==> src/rtl/ps2_num_entry.sv <==
// Decimal operand entry from the PS/2 key stream: accumulates digits as binary and BCD,
// then hands the committed operand to the calculator over valid/ready.
module ps2_num_entry #(
  parameter int unsigned MAX_DIGITS = 4,
  parameter int unsigned WIDTH      = 14
) (
  input  logic                    clk,
  input  logic                    rst_n,
  input  logic                    key_valid,
  input  logic [7:0]              key_ascii,
  output logic [WIDTH-1:0]        num_bin,
  output logic                    num_valid,
  input  logic                    num_ready,
  output logic [4*MAX_DIGITS-1:0] entry_bcd,
  output logic [3:0]              digit_cnt,
  output logic                    overflow_err,
  output logic                    key_dropped
);

  localparam int unsigned BW = 4 * MAX_DIGITS;

  typedef enum logic [1:0] {
    IDLE,
    ENTRY,
    HOLD
  } state_t;

  state_t           state, state_d;
  logic             key_pend;
  logic             take_key;
  logic             is_digit, is_enter;
  logic [3:0]       digit;
  logic [WIDTH-1:0] acc, acc_d, acc_x10;
  logic [BW-1:0]    bcd_d;
  logic [3:0]       cnt_d;
  logic             ovf_d;
  logic [WIDTH-1:0] num_bin_d;
  logic             num_valid_d;
  logic             dropped_d;

  // A back-to-back key_valid keeps key_pend set and defers processing to the later key.
  assign take_key = key_pend & ~key_valid;
  assign is_digit = take_key && (key_ascii >= 8'h30) && (key_ascii <= 8'h39);
  assign is_enter = take_key && (key_ascii == 8'h0A);
  assign digit    = key_ascii[3:0];
  assign acc_x10  = (acc << 3) + (acc << 1) + WIDTH'(digit);

  always_ff @(posedge clk or negedge rst_n) begin
    if (!rst_n) begin
      key_pend <= 1'b0;
      state    <= IDLE;
    end else begin
      key_pend <= key_valid;
      state    <= state_d;
    end
  end

  always_ff @(posedge clk or negedge rst_n) begin
    if (!rst_n) begin
      acc          <= '0;
      entry_bcd    <= '0;
      digit_cnt    <= '0;
      overflow_err <= 1'b0;
      num_bin      <= '0;
      num_valid    <= 1'b0;
      key_dropped  <= 1'b0;
    end else begin
      acc          <= acc_d;
      entry_bcd    <= bcd_d;
      digit_cnt    <= cnt_d;
      overflow_err <= ovf_d;
      num_bin      <= num_bin_d;
      num_valid    <= num_valid_d;
      key_dropped  <= dropped_d;
    end
  end

  always_comb begin
    state_d     = state;
    acc_d       = acc;
    bcd_d       = entry_bcd;
    cnt_d       = digit_cnt;
    ovf_d       = overflow_err;
    num_bin_d   = num_bin;
    num_valid_d = num_valid;
    dropped_d   = 1'b0;
    unique case (state)
      IDLE: begin
        if (is_digit) begin
          acc_d   = WIDTH'(digit);
          bcd_d   = BW'(digit);
          cnt_d   = 4'd1;
          state_d = ENTRY;
        end
      end
      ENTRY: begin
        if (is_digit) begin
          if (digit_cnt < 4'(MAX_DIGITS)) begin
            acc_d = acc_x10;
            bcd_d = (entry_bcd << 4) | BW'(digit);
            cnt_d = digit_cnt + 4'd1;
          end else begin
            ovf_d = 1'b1;
          end
        end else if (is_enter) begin
          num_bin_d   = acc;
          num_valid_d = 1'b1;
          state_d     = HOLD;
        end
      end
      HOLD: begin
        if (is_digit || is_enter) dropped_d = 1'b1;
        if (num_valid && num_ready) begin
          acc_d       = '0;
          bcd_d       = '0;
          cnt_d       = '0;
          ovf_d       = 1'b0;
          num_bin_d   = '0;
          num_valid_d = 1'b0;
          state_d     = IDLE;
        end
      end
      default: state_d = IDLE;
    endcase
  end

endmodule
==> config.mk <==
export PLATFORM = asap7
export DESIGN_NAME = ps2_num_entry
export DESIGN_NICKNAME = d
export VERILOG_FILES = /design/src/rtl/ps2_num_entry.sv
export SDC_FILE = /design/constraint.sdc
export NUM_CORES = 1
export LEC_CHECK = 0
export ABC_AREA = 1
export BUFFER_PORTS_ARGS = -buffer_cell BUFx3_ASAP7_75t_R
export CORE_MARGIN = 3
export CORE_UTILIZATION = 63
export CORNER = TC
export CTS_CLUSTER_DIAMETER = 30
export DETAILED_ROUTE_END_ITERATION = 16
export PLACE_DENSITY_LB_ADDON = 0.3
export SETUP_SLACK_MARGIN = 2.0
export SYNTH_ARGS = -nofsm -noshare
export SYNTH_HDL_FRONTEND = slang
export SYNTH_SLANG_ARGS = --single-unit
==> constraint.sdc <==
# times in ps, capacitances in fF
create_clock -name clk -period 560 [get_ports clk]
set_input_delay 28 -clock clk [delete_from_list [all_inputs] [get_ports clk]]
set_output_delay 28 -clock clk [all_outputs]
set_load 10 [all_outputs]
======== Yosys cells after proc, flatten, opt, wreduce, memory -nomap -nowiden ========
Index checks and enable logic that the tools add are counted.
storage, ports and cells
  word-level logic and storage cells ...... 72
  register bits after elaboration ......... 54
  input bits .............................. 12
  output and inout port bits .............. 37
cells by class
  muxes and demuxes ....................... 32
  bitwise logic cells ..................... 3
  equality and inequality tests ........... 10
  add/subtract/negate cells ............... 3
  $lt $le $gt $ge ......................... 3
  reduce and logical (&&, ||, !) cells .... 12
operators by type and width
  cell                                                               number
  2-to-1 mux 14 bit                                                  6
  2-to-1 mux 16 bit                                                  4
  one-hot mux 16 bit (3 select lines)                                1
  one-hot mux 14 bit (3 select lines)                                1
  one-hot mux 14 bit (2 select lines)                                1
  2-to-1 mux 4 bit                                                   4
  OR 16 x 4 -> 16 bit                                                1
  adder 14 bit                                                       1
  adder 14 x 4 -> 14 bit                                             1
  inequality test 2 bit, second input constant                       7
  one-hot mux 4 bit (3 select lines)                                 1
  AND reduction 4 bit                                                3
  == test 8 x 4 -> 1 bit, second input constant                      1
  greater-or-equal comparator 8 x 6 -> 1 bit, second input constant  1
  less-or-equal comparator 8 x 6 -> 1 bit, second input constant     1
  2-to-1 mux 2 bit                                                   4
  2-to-1 mux 1 bit                                                   7
  one-hot mux 2 bit (3 select lines)                                 1
  AND reduction 5 bit                                                1
  adder 4 x 1 -> 4 bit, second input constant                        1
  logical AND 1 bit                                                  4
  less-than comparator 4 x 3 -> 1 bit, second input constant         1
  one-hot mux 1 bit (2 select lines)                                 2
  nonzero test 3 bit                                                 1
  other kinds (7)                                                    7

======== Longest topological paths before layout ========
Gate-level depths: netlist (run 1).
  depth in word-level cells ............... 7
  depth in mapped cells ................... 12
  gate-level depth less buffers ........... 11

======== Worst setup path after synthesis (run 1) ========
OpenSTA, ideal clock, no wires.
  path kind ............................... register to register
  start ................................... register entry_bcd[0] (netlist name)
  end ..................................... register acc[9]
  library setup time ...................... 28.4 ps
  arrival time ............................ 367.0 ps
  path buffers ............................ 0
  clock period less this slack ............ 395.4 ps
  data required time ...................... 531.6 ps
  stages on the path, launching flop included .. 10
  slack ................................... 164.6 ps
  cell sequence ........................... DFFASRHQNx1 FAx1 FAx1 INVx1 FAx1 AOI21x1 AOI21x1 OAI21x1 XOR2x2 OAI22x1
RTL lines
  element               line  RTL
  end signal, assigned  60    acc <= '0;
  end signal, assigned  68    acc <= acc_d;
  end, declared         33    logic [WIDTH-1:0] acc, acc_d, acc_x10;

======== Worst setup path in the final report (run 1) ========
  start ................................... register acc[2]
  end ..................................... register acc[13]
on the way
  cells in the longest elaborated chain, start to end .. 5
RTL lines
  element                              line  RTL
  adder 14 bit                         46    assign acc_x10 = (acc << 3) + (acc << 1) + WIDTH'(digit);
  adder 14 x 4 -> 14 bit               46
  2-to-1 mux 14 bit                    98    if (digit_cnt < 4'(MAX_DIGITS)) begin
  2-to-1 mux 14 bit                    97    if (is_digit) begin
  one-hot mux 14 bit (3 select lines)  87    unique case (state)
Every way passes these cells. The select of a mux whose other input is x is not followed.
A chain may end at the register's enable or synchronous reset.

==> results of run 1 <==
report_power, final:
part	switching (uW)	internal, uW	leakage, uW
registers	20.1	88.6	0.00782
clock network	38.3	12.1	0.000648
logic	122	68.7	0.0345
total	180	169	0.0429
state kept, by name, summed over array words and instances, names as in the netlist:
signal	count
acc	13
digit_cnt	4
entry_bcd	16
key_dropped	1
key_pend	1
num_bin	14
num_valid	1
overflow_err	1
state	2
per-layer routing:
layer  vias to the layer above  global-route usage
M3                         173               0.104
M6                           0                   0
M5                           0             0.00985
M1                        1231                   -
M2                        1758               0.112
M7                           -                   0
M4                          25              0.0282
path summary, 6_finish.rpt:
check,start,slack [ps],endpoint
worst max-delay path,acc[2]$_DFFE_PN0P_,119,acc[13]$_DFFE_PN0P_
max in group asynchronous,rst_n,517,num_bin[0]$_DFFE_PN0P_
worst min register to register,entry_bcd[4]$_DFFE_PN0P_,47,entry_bcd[8]$_DFFE_PN0P_
worst max register to register,acc[2]$_DFFE_PN0P_,119,acc[13]$_DFFE_PN0P_
worst min-delay path,rst_n,-4,entry_bcd[14]$_DFFE_PN0P_
min in group clk,key_ascii[2],4,acc[2]$_DFFE_PN0P_
cells in the final DEF (no fill, tap or decap):
master	instances
AND2x2	21
AND3x1	8
AND4x1	2
AND5x1	1
AO21x1	24
AO21x2	1
AO32x1	1
AOI21x1	10
AOI22x1	1
BUFx2	12
BUFx3	48
DFFASRHQNx1	53
FAx1	3
INVx1	55
INVx2	4
INVx3	4
INVx4	3
INVx6	1
NAND2x1	22
NAND2x2	2
NAND3x1	1
NOR2x1	26
NOR2x2	2
OA21x2	3
OAI21x1	22
OAI22x1	31
OR2x2	1
OR3x1	4
TIEHIx1	53
XNOR2x2	4
XOR2x2	19
cell families after synthesis:
family                     share of synthesized area
and+or+nand+nor                                0.170
AOI/OAI and AO/OA                              0.227
xor gates and xnor gates                      0.0761
adders and majority gates                     0.0126
DFF                                            0.414
buffers and inverters                         0.0989
other                                       0.000902
timing repair:
action,in CTS,in global routing
resized for setup,0,0
setup buffers,0,0
endpoints found under the hold margin,56,1
hold buffers,6,1
cell type report:
cell class                      instances  share of cell area
Multi-Input combinational cell        209               0.420
Tie cell                               53              0.0413
Inverter                               64              0.0543
Sequential cell                        53               0.358
Tap cell                               62              0.0322
Clock buffer                            5             0.00649
Clock inverter                          3             0.00467
Timing Repair Buffer                   55              0.0839
metrics by stage:
stage,setup slack [ps],util
final,119,0.767
after global placement,141,0.751
after detailed placement,124,0.751
after floorplan,165,-
after CTS,117,0.766
after global routing,98.7,0.767
==> impl_results.md, run 1 <==
- RSZ-0062 raised after global routing: no
- M2 WL: 332 um
- Buf/Inv on CP: 1
- Cell Area, Placed: ~55 um^2
- DR WL M4: 115 um
- Die area: 218 um^2
- WHS: -3.95 ps
- Yosys reg bits: 53
- CP max FO: 7
- Synth async-reset ratio: 1.00
- Pwr Density: slightly above 6000 nW/um^2
- Sequential cell area: approximately 20 um^2
- Final ANT Viol Nets: 0
- CTS tree: done
- Element type at the critical path start: flop
- Post-Place Cells: 489
- VDD IR max: approximately 0.0024 V
- Post-DR wirelength/cell: between 1.5 and 2 um
- Worst-Margin Slew: 212 ps
- Post-synthesis cell type count: 32
- R2R cell count: 10
- Synth top area cells: DFFASRHQNx1, OAI22x1, XOR2x2
- Top FF cell, synth: DFFASRHQNx1
- Critical Path RT: 602 ps
- Synth top area share: 0.414
- Crit path max-delay family: adder cells
- Worst min path class: input pin to asynchronous set/reset pin
- CTS Buffer Depth: 2
- CP max stage cell: DFFASRHQNx1
- Fmax: between 2 and 2.5 GHz
- Final Cell Area: 56.2 um^2
- Setup violations, final: 0
- Grt ovf: 0
- Detailed-route via count: about 3200
- Top-Level Pins: 49
- Synth cell count leaders: INVx1, DFFASRHQNx1, OAI22x1
- Final Hold Vio Count: 2
- Largest net degree at the start of global routing: 54
- CTS clock-pin slew for the worst setup and hold paths: 53 ps
- CP Depth: 10
- Multi-input gate area: about 24 um^2
- Die X: around 15 um
- CP Class: flop to flop
- CP cell instances: FAx1 > FAx1 > INVx1 > FAx1 > AOI21x1 > AOI21x1 > OAI21x1 > AOI21x1 > OAI21x1 > OAI21x1
- Overall Global Routing Usage: 0.0522
- Rows: 31
- RePlAce Congestion: roughly 0.57
- TritonCTS sink count: 53
- First-pass GRT wire length: 1.49 mm
- Max cap viols: 0
- Antenna cells: 0
- Final period utilization: 0.787
- Non-filler cells, final: slightly above 500
- Count leader, synth: INVx1
- Crit end category: flop
- Detailed Route WL: roughly 920 um
- Synthesis Warnings: 1
- M3 WL: roughly 460 um
- Status: finished, violations left
- Worst-skew pair later-pin latency: 61 ps
- Synth Area per Inst: 0.141 um^2
- Residual DRC: 0
- Seq/Total Area, Yosys: 0.414
- Post-layout net count: 456
- Vias in the first global route: 2991
- Synthesis-to-layout area growth: 15.8%
- Post-Syn Instances: around 350
- IO Port Bufs: 48
- Clock tree root buffer cell: BUFx2
- Synth area leader: DFFASRHQNx1
- Vias per std cell: between 6 and 7
- Slew margin rel.: 0.339
- Minimum clock period: 441 ps
- Max Slew Vio Count: 0
- Total power: 350 uW
- Cts bufs inserted: 5
- Highest metal used: M5
- Fillers: approximately 360
- Worst EP arrival: between 400 and 500 ps
- Mapped Area: 48.5 um^2
- Htree depth: 2
- Final Skew: 7.46 ps
- Failing checks: hold timing
- DRT Pass-1 Iters: 2
- Crit path largest cell delay: 100 ps
- Core ar.: 73.2 um^2
- Post-DP HPWL: ~730 um
- Share of cells above drive strength 1: 0.283
- 1st-iter DRT viols: between 80 and 90
- Die height: 14.8 um
- Setup TNS: 0 ps
- Static Leak: 0.0429 uW
- Starting Density: 0.662
Power figures use the tool's default switching activity.
==> run 2: changes to the inputs <==
--- a/config.mk
+++ b/config.mk
@@ -8,7 +8,7 @@
 export ABC_AREA = 1
 export BUFFER_PORTS_ARGS = -buffer_cell BUFx3_ASAP7_75t_R
 export CORE_MARGIN = 3
-export CORE_UTILIZATION = 63
+export CORE_UTILIZATION = 59
 export CORNER = TC
 export CTS_CLUSTER_DIAMETER = 30
 export DETAILED_ROUTE_END_ITERATION = 16
==> constraint.sdc (replaced) <==
# times in ps, capacitances in fF
create_clock -name clk -period 415 [get_ports clk]
set_input_delay 20.75 -clock clk [delete_from_list [all_inputs] [get_ports clk]]
set_output_delay 20.75 -clock clk [all_outputs]
set_load 10 [all_outputs]
==> run 2 against run 1 <==
  * The run now ends clean
  * Die area is 4.0% higher
  * Worst setup slack worse by 89 ps
  * Maximum frequency is 14% higher
  * Combinational power is 43% higher
  * Wire length is 0.87% higher
  * Final cell count is 2.6% higher
  * Sequential power is 28% higher
  * Clock power is 46% higher
  * Register-to-register slack worse by 89 ps
  * Sequential share of layout area is 0.65 points lower
  * Highest routed layer unchanged
  * Clock-buffer cell count is 1 higher
==> impl_results.md, run 2 (synthesized netlist as in run 1, its figures left out) <==
- Residual DRC: 0
- Static Leak: 0.0442 uW
- Cell Area, Placed: 55.5 um^2
- Crit path largest cell delay: about 80 ps
- Antenna cells: 0
- Final period utilization: 0.927
- Rows: 32
- Die X: between 15 and 20 um
- CP cell instances: FAx1 > FAx1 > INVx1 > FAx1 > AOI21x1 > AOI21x1 > OAI21x1 > AOI21x1 > OAI21x1 > OAI21x1
- Post-DP HPWL: 724 um
- Critical Path RT: roughly 460 ps
- Max cap viols: 0
- CP max stage cell: FAx1
- Overall Global Routing Usage: 0.0497
- TritonCTS sink count: 53
- Element type at the critical path start: flop
- Final ANT Viol Nets: 0
- 1st-iter DRT viols: a little over 100
- RePlAce Congestion: 0.555
- Pwr Density: 8520 nW/um^2
- DR WL M4: 113 um
- Minimum clock period: approximately 380 ps
- Core ar.: ~78 um^2
- Worst min path class: input pin to flop
- IO Port Bufs: 48
- Htree depth: 2
- Cts bufs inserted: 5
- DRT Pass-1 Iters: 5
- CTS clock-pin slew for the worst setup and hold paths: 48 ps
- VDD IR max: between 0.003 and 0.004 V
- Die height: 15.1 um
- Top-Level Pins: 49
- Detailed-route via count: 3219
- Max Slew Vio Count: 0
- Final Hold Vio Count: 0
- Vias per std cell: 6.23
- Starting Density: 0.622
- Clock tree root buffer cell: BUFx2
- Synthesis-to-layout area growth: 17.9%
- Vias in the first global route: around 3000
- Worst-Margin Slew: just over 200 ps
- Largest regs: entry_bcd x16, num_bin x14, acc x13
- Leading cell type in the layout, fill and taps excluded: INVx1
- Largest net degree at the start of global routing: 38
- Setup violations, final: 0
- Post-DR wirelength/cell: 1.80 um
- Max reg flops: 16
- Final Skew: 6.52 ps
- HP Start: key_ascii[4]
- Setup TNS: 0 ps
- Worst EP arrival: between 400 and 500 ps
- CP Class: flop to flop
- Worst-skew pair later-pin latency: 59 ps
- Slew margin rel.: 0.355
- CP max FO: 3
- Post-layout net count: 467
- CTS tree: done
- Worst r2r src: entry_bcd[0]$_DFFE_PN0P_
- CTS Buffer Depth: 2
- M2 WL: 335 um
- Status: complete, no violations
- Fmax: 2.60 GHz
- Die area: ~230 um^2
- Most frequent cells in the layout: INVx1, BUFx3, DFFASRHQNx1, TIEHIx1, OAI22x1
- Share of cells above drive strength 1: 0.300
- RSZ-0062 raised after global routing: no
- First-pass GRT wire length: approximately 1.5 mm
- M3 WL: around 460 um
- Detailed Route WL: 932 um
- Final Cell Area: 57.2 um^2
- CP startpoint: entry_bcd[0]$_DFFE_PN0P_
- Crit end category: flop
- Grt ovf: 0
- Biggest register: entry_bcd
-- run 2: cell type report --
cell class | count | area, um^2
well taps | 64 | 1.87
clock inverters | 2 | 0.146
repair buffers | 66 | 5.60
multi-input cells | 209 | 23.6
fillers | 457 | 20.7
flip-flops and latches | 53 | 20.1
tie cells | 53 | 2.32
clock buffers | 6 | 0.569
inverters | 64 | 3.05
-- run 2: routing by layer --
metal / up-vias / part of all wire / global-route usage
M6: 0 / 0 / 0
M7: - / 0 / 0
M4: 27 / 0.12 / 0.0252
M3: 167 / 0.50 / 0.101
M5: 0 / 0.021 / 0.00893
M2: 1772 / 0.36 / 0.106
M1: 1253 / - / -
-- run 2: final timing paths --
path                                             to  slack [ps]  depth (start not counted)
min reg2reg                entry_bcd[8]$_DFFE_PN0P_          49                          1
max in group asynchronous        acc[3]$_DFFE_PN0P_         314                          5
max reg2reg                     acc[13]$_DFFE_PN0P_          30                         10
min                            state[0]$_DFFE_PN0P_           3                          3
min in group asynchronous  entry_bcd[8]$_DFFE_PN0P_          11                          4
max                             acc[13]$_DFFE_PN0P_          30                         10
-- run 2: report_power, final --
part / total [uW] / internal, uW / switching [uW] / leakage (uW)
clock network: 73.5 / 24.6 / 48.9 / 0.000801
logic: 274 / 102 / 172 / 0.0356
registers: 140 / 120 / 20.3 / 0.00782
total: 487 / 246 / 241 / 0.0442
-- run 2: through the flow --
| step | utilization | cells | hold slack (ps) | setup WS [ps] | power (uW) |
|---|---|---|---|---|---|
| final | 0.734 | 517 | 3.16 | 30.2 | 487 |
| after global routing | 0.734 | 517 | 1.17 | 11.6 | 506 |
| after CTS | 0.731 | 514 | 1.07 | 8.10 | 487 |
| after detailed placement | 0.713 | 496 | 26.2 | 8.92 | 414 |
| after global placement | 0.713 | 496 | 26.2 | 21.8 | 411 |
| after floorplan | - | 397 | -0.413 | 19.6 | 378 |
-- run 2: timing repair --
item / in CTS / in global routing
pin swaps: 1 / 2
hold endpoints to repair: 58 / 8
setup buffers: 0 / 1
resized for setup: 0 / 0
hold buffers: 10 / 2
setup endpoints to repair: 2 / 2
-- run 2: worst max-delay path: cells and delay by family, from the launching register on --
kind / cells / cell delay, ps
AO/OA/AOI/OAI: 6 / 111
adder cells (fa/ha/maj): 3 / 152
flip-flops: 1 / 78
buffers and inverters: 1 / 26
==> run 3: changes to the inputs <==
--- a/config.mk
+++ b/config.mk
@@ -7,8 +7,10 @@
 export LEC_CHECK = 0
 export ABC_AREA = 1
 export BUFFER_PORTS_ARGS = -buffer_cell BUFx3_ASAP7_75t_R
+export CELL_PAD_IN_SITES_DETAIL_PLACEMENT = 0
+export CELL_PAD_IN_SITES_GLOBAL_PLACEMENT = 1
 export CORE_MARGIN = 3
-export CORE_UTILIZATION = 59
+export CORE_UTILIZATION = 47
 export CORNER = TC
 export CTS_CLUSTER_DIAMETER = 30
 export DETAILED_ROUTE_END_ITERATION = 16
==> run 3 against run 2 <==
  * Sequential power hardly changed
  * First-iteration DRC count is 63% lower
  * Design area is 0.97% higher
  * Critical endpoint unchanged
  * Largest power group unchanged
==> impl_results.md, run 3 (synthesized netlist as in run 1, its figures left out) <==
- Status: complete, no violations
- First-pass GRT wire length: 1.53 mm
- CP Class: flop to flop
- Detailed-route via count: around 3200
- Post-DP HPWL: ~730 um
- RSZ-0062 raised after global routing: no
- 1st-iter DRT viols: 38
- Overall Global Routing Usage: 0.0442
- CTS Buffer Depth: 2
- Element type at the critical path start: flop
- Residual DRC: 0
- Worst r2r src: entry_bcd[0]$_DFFE_PN0P_
- Post-layout net count: 469
- Final Hold Vio Count: 0
- Worst-skew pair later-pin latency: 62 ps
- Share of cells above drive strength 1: 0.303
- Fmax: 2.54 GHz
- Most frequent cells in the layout: INVx1, BUFx3, DFFASRHQNx1, TIEHIx1, OAI22x1
- Largest net degree at the start of global routing: 33
- Slew margin rel.: 0.339
- Top-Level Pins: 49
- Sequential cell area: 20.1 um^2
- TritonCTS sink count: 53
- Htree depth: 2
- RePlAce Congestion: between 0.5 and 0.6
- HP Start: key_ascii[0]
- Static Leak: 0.0443 uW
- Crit end category: flop
- Setup TNS: 0 ps
- Worst min path class: input pin to flop
- CTS tree: done
- Biggest register: entry_bcd
- Die area: 261 um^2
- Largest regs: entry_bcd x16, num_bin x14, acc x13
- Resized Gates After CTS: 0
- Cts bufs inserted: 5
- Critical Path RT: 458 ps
- Die height: 16.2 um
- Worst-Margin Slew: roughly 210 ps
- Grt ovf: 0
- Die X: 16.2 um
- Starting Density: 0.494
- Minimum clock period: around 400 ps
- Core ar.: between 90 and 100 um^2
- Max reg flops: 16
- VDD IR max: 0.00324 V
- DRT Pass-1 Iters: 4
- Rows: 36
- Vias per std cell: 6.05
- Final period utilization: 0.950
- Vias in the first global route: between 3000 and 4000
- CP max FO: 3
- WHS: 6.47 ps
- Multi-input gate area: between 20 and 25 um^2
- IO Port Bufs: 48
- Final ANT Viol Nets: 0
- Max Slew Vio Count: 0
- Max cap viols: 0
- CP startpoint: entry_bcd[0]$_DFFE_PN0P_
- Pwr Density: 8420 nW/um^2
- Worst EP arrival: 438 ps
- Synthesis-to-layout area growth: 19.1%
- Post-DR wirelength/cell: 1.81 um
- CTS clock-pin slew for the worst setup and hold paths: between 50 and 60 ps
- Final Skew: 8.02 ps
- Fillers: just under 600
- Antenna cells: 0
- Clock tree root buffer cell: BUFx2
- Detailed Route WL: 954 um
- Setup violations, final: 0
[run 3: changes by cell type in the layout (fill, tap and decap cells not counted), sizes merged]
cell,delta
BUF,+1
CKINVDC,+1
[run 3: metal layers]
metal / wire length, um / global-route usage / share of wire / vias up
M3: 451 / 0.0867 / 0.47 / 113
M6: 0 / 0 / 0 / 0
M7: 0 / 0 / 0 / -
M5: 26 / 0.00948 / 0.027 / 0
M1: - / - / - / 1257
M4: 97 / 0.0227 / 0.10 / 27
M2: 379 / 0.0962 / 0.40 / 1791
[run 3: worst max-delay path: stages, from the launching register on]
cell and delay, ps:
DFFASRHQNx1 79, FAx1 82, FAx1 41, INVx1 26, FAx1 36, AOI21x1 21, AOI21x1 25, OAI21x1 19
AOI21x1 19, OAI21x1 13, OAI21x1 15
[run 3: final cells by class]
type	instances	share of cell area
Inverter	64	0.0528
Tap cell	72	0.0364
Timing Repair Buffer	68	0.0997
Clock inverter	3	0.00884
Clock buffer	5	0.00631
Tie cell	53	0.0401
Multi-Input combinational cell	209	0.408
Sequential cell	53	0.348
[run 3: power breakdown]
| group | switching [uW] | internal, uW | total, uW |
|---|---|---|---|
| sequential | 17.9 | 120 | 137 |
| clock | 54.0 | 17.4 | 71.4 |
| combinational | 174 | 103 | 278 |
| total | 246 | 240 | 486 |
[run 3: repair_timing]
action                                  CTS  global route
endpoints found under the hold margin    60             0
endpoints found under the setup margin    0             4
hold buffers                             13             0
setup buffers                             0             1
[run 3: stage by stage]
step	utilization	power [uW]	instance area (um^2)	std cells	setup slack (ps)
floorplan	-	378	50.8	397	19.6
global placement	0.569	416	55.8	505	20.6
detailed placement	0.569	417	55.8	505	6.99
CTS	0.587	488	57.7	526	2.06
global route	0.588	507	57.8	527	1.15
finish	0.588	486	57.8	527	20.6
[run 3: path summary, 6_finish.rpt]
| check | cells past startpoint | end | slack, ps |
|---|---|---|---|
| worst max-delay path | 10 | acc[13]$_DFFE_PN0P_ | 21 |
| worst min register to register | 1 | entry_bcd[8]$_DFFE_PN0P_ | 49 |
| worst min-delay path | 5 | entry_bcd[0]$_DFFE_PN0P_ | 6 |
| max in group asynchronous | 5 | acc[13]$_DFFE_PN0P_ | 304 |
| worst max register to register | 10 | acc[13]$_DFFE_PN0P_ | 21 |
| min in group asynchronous | 4 | acc[6]$_DFFE_PN0P_ | 9 |
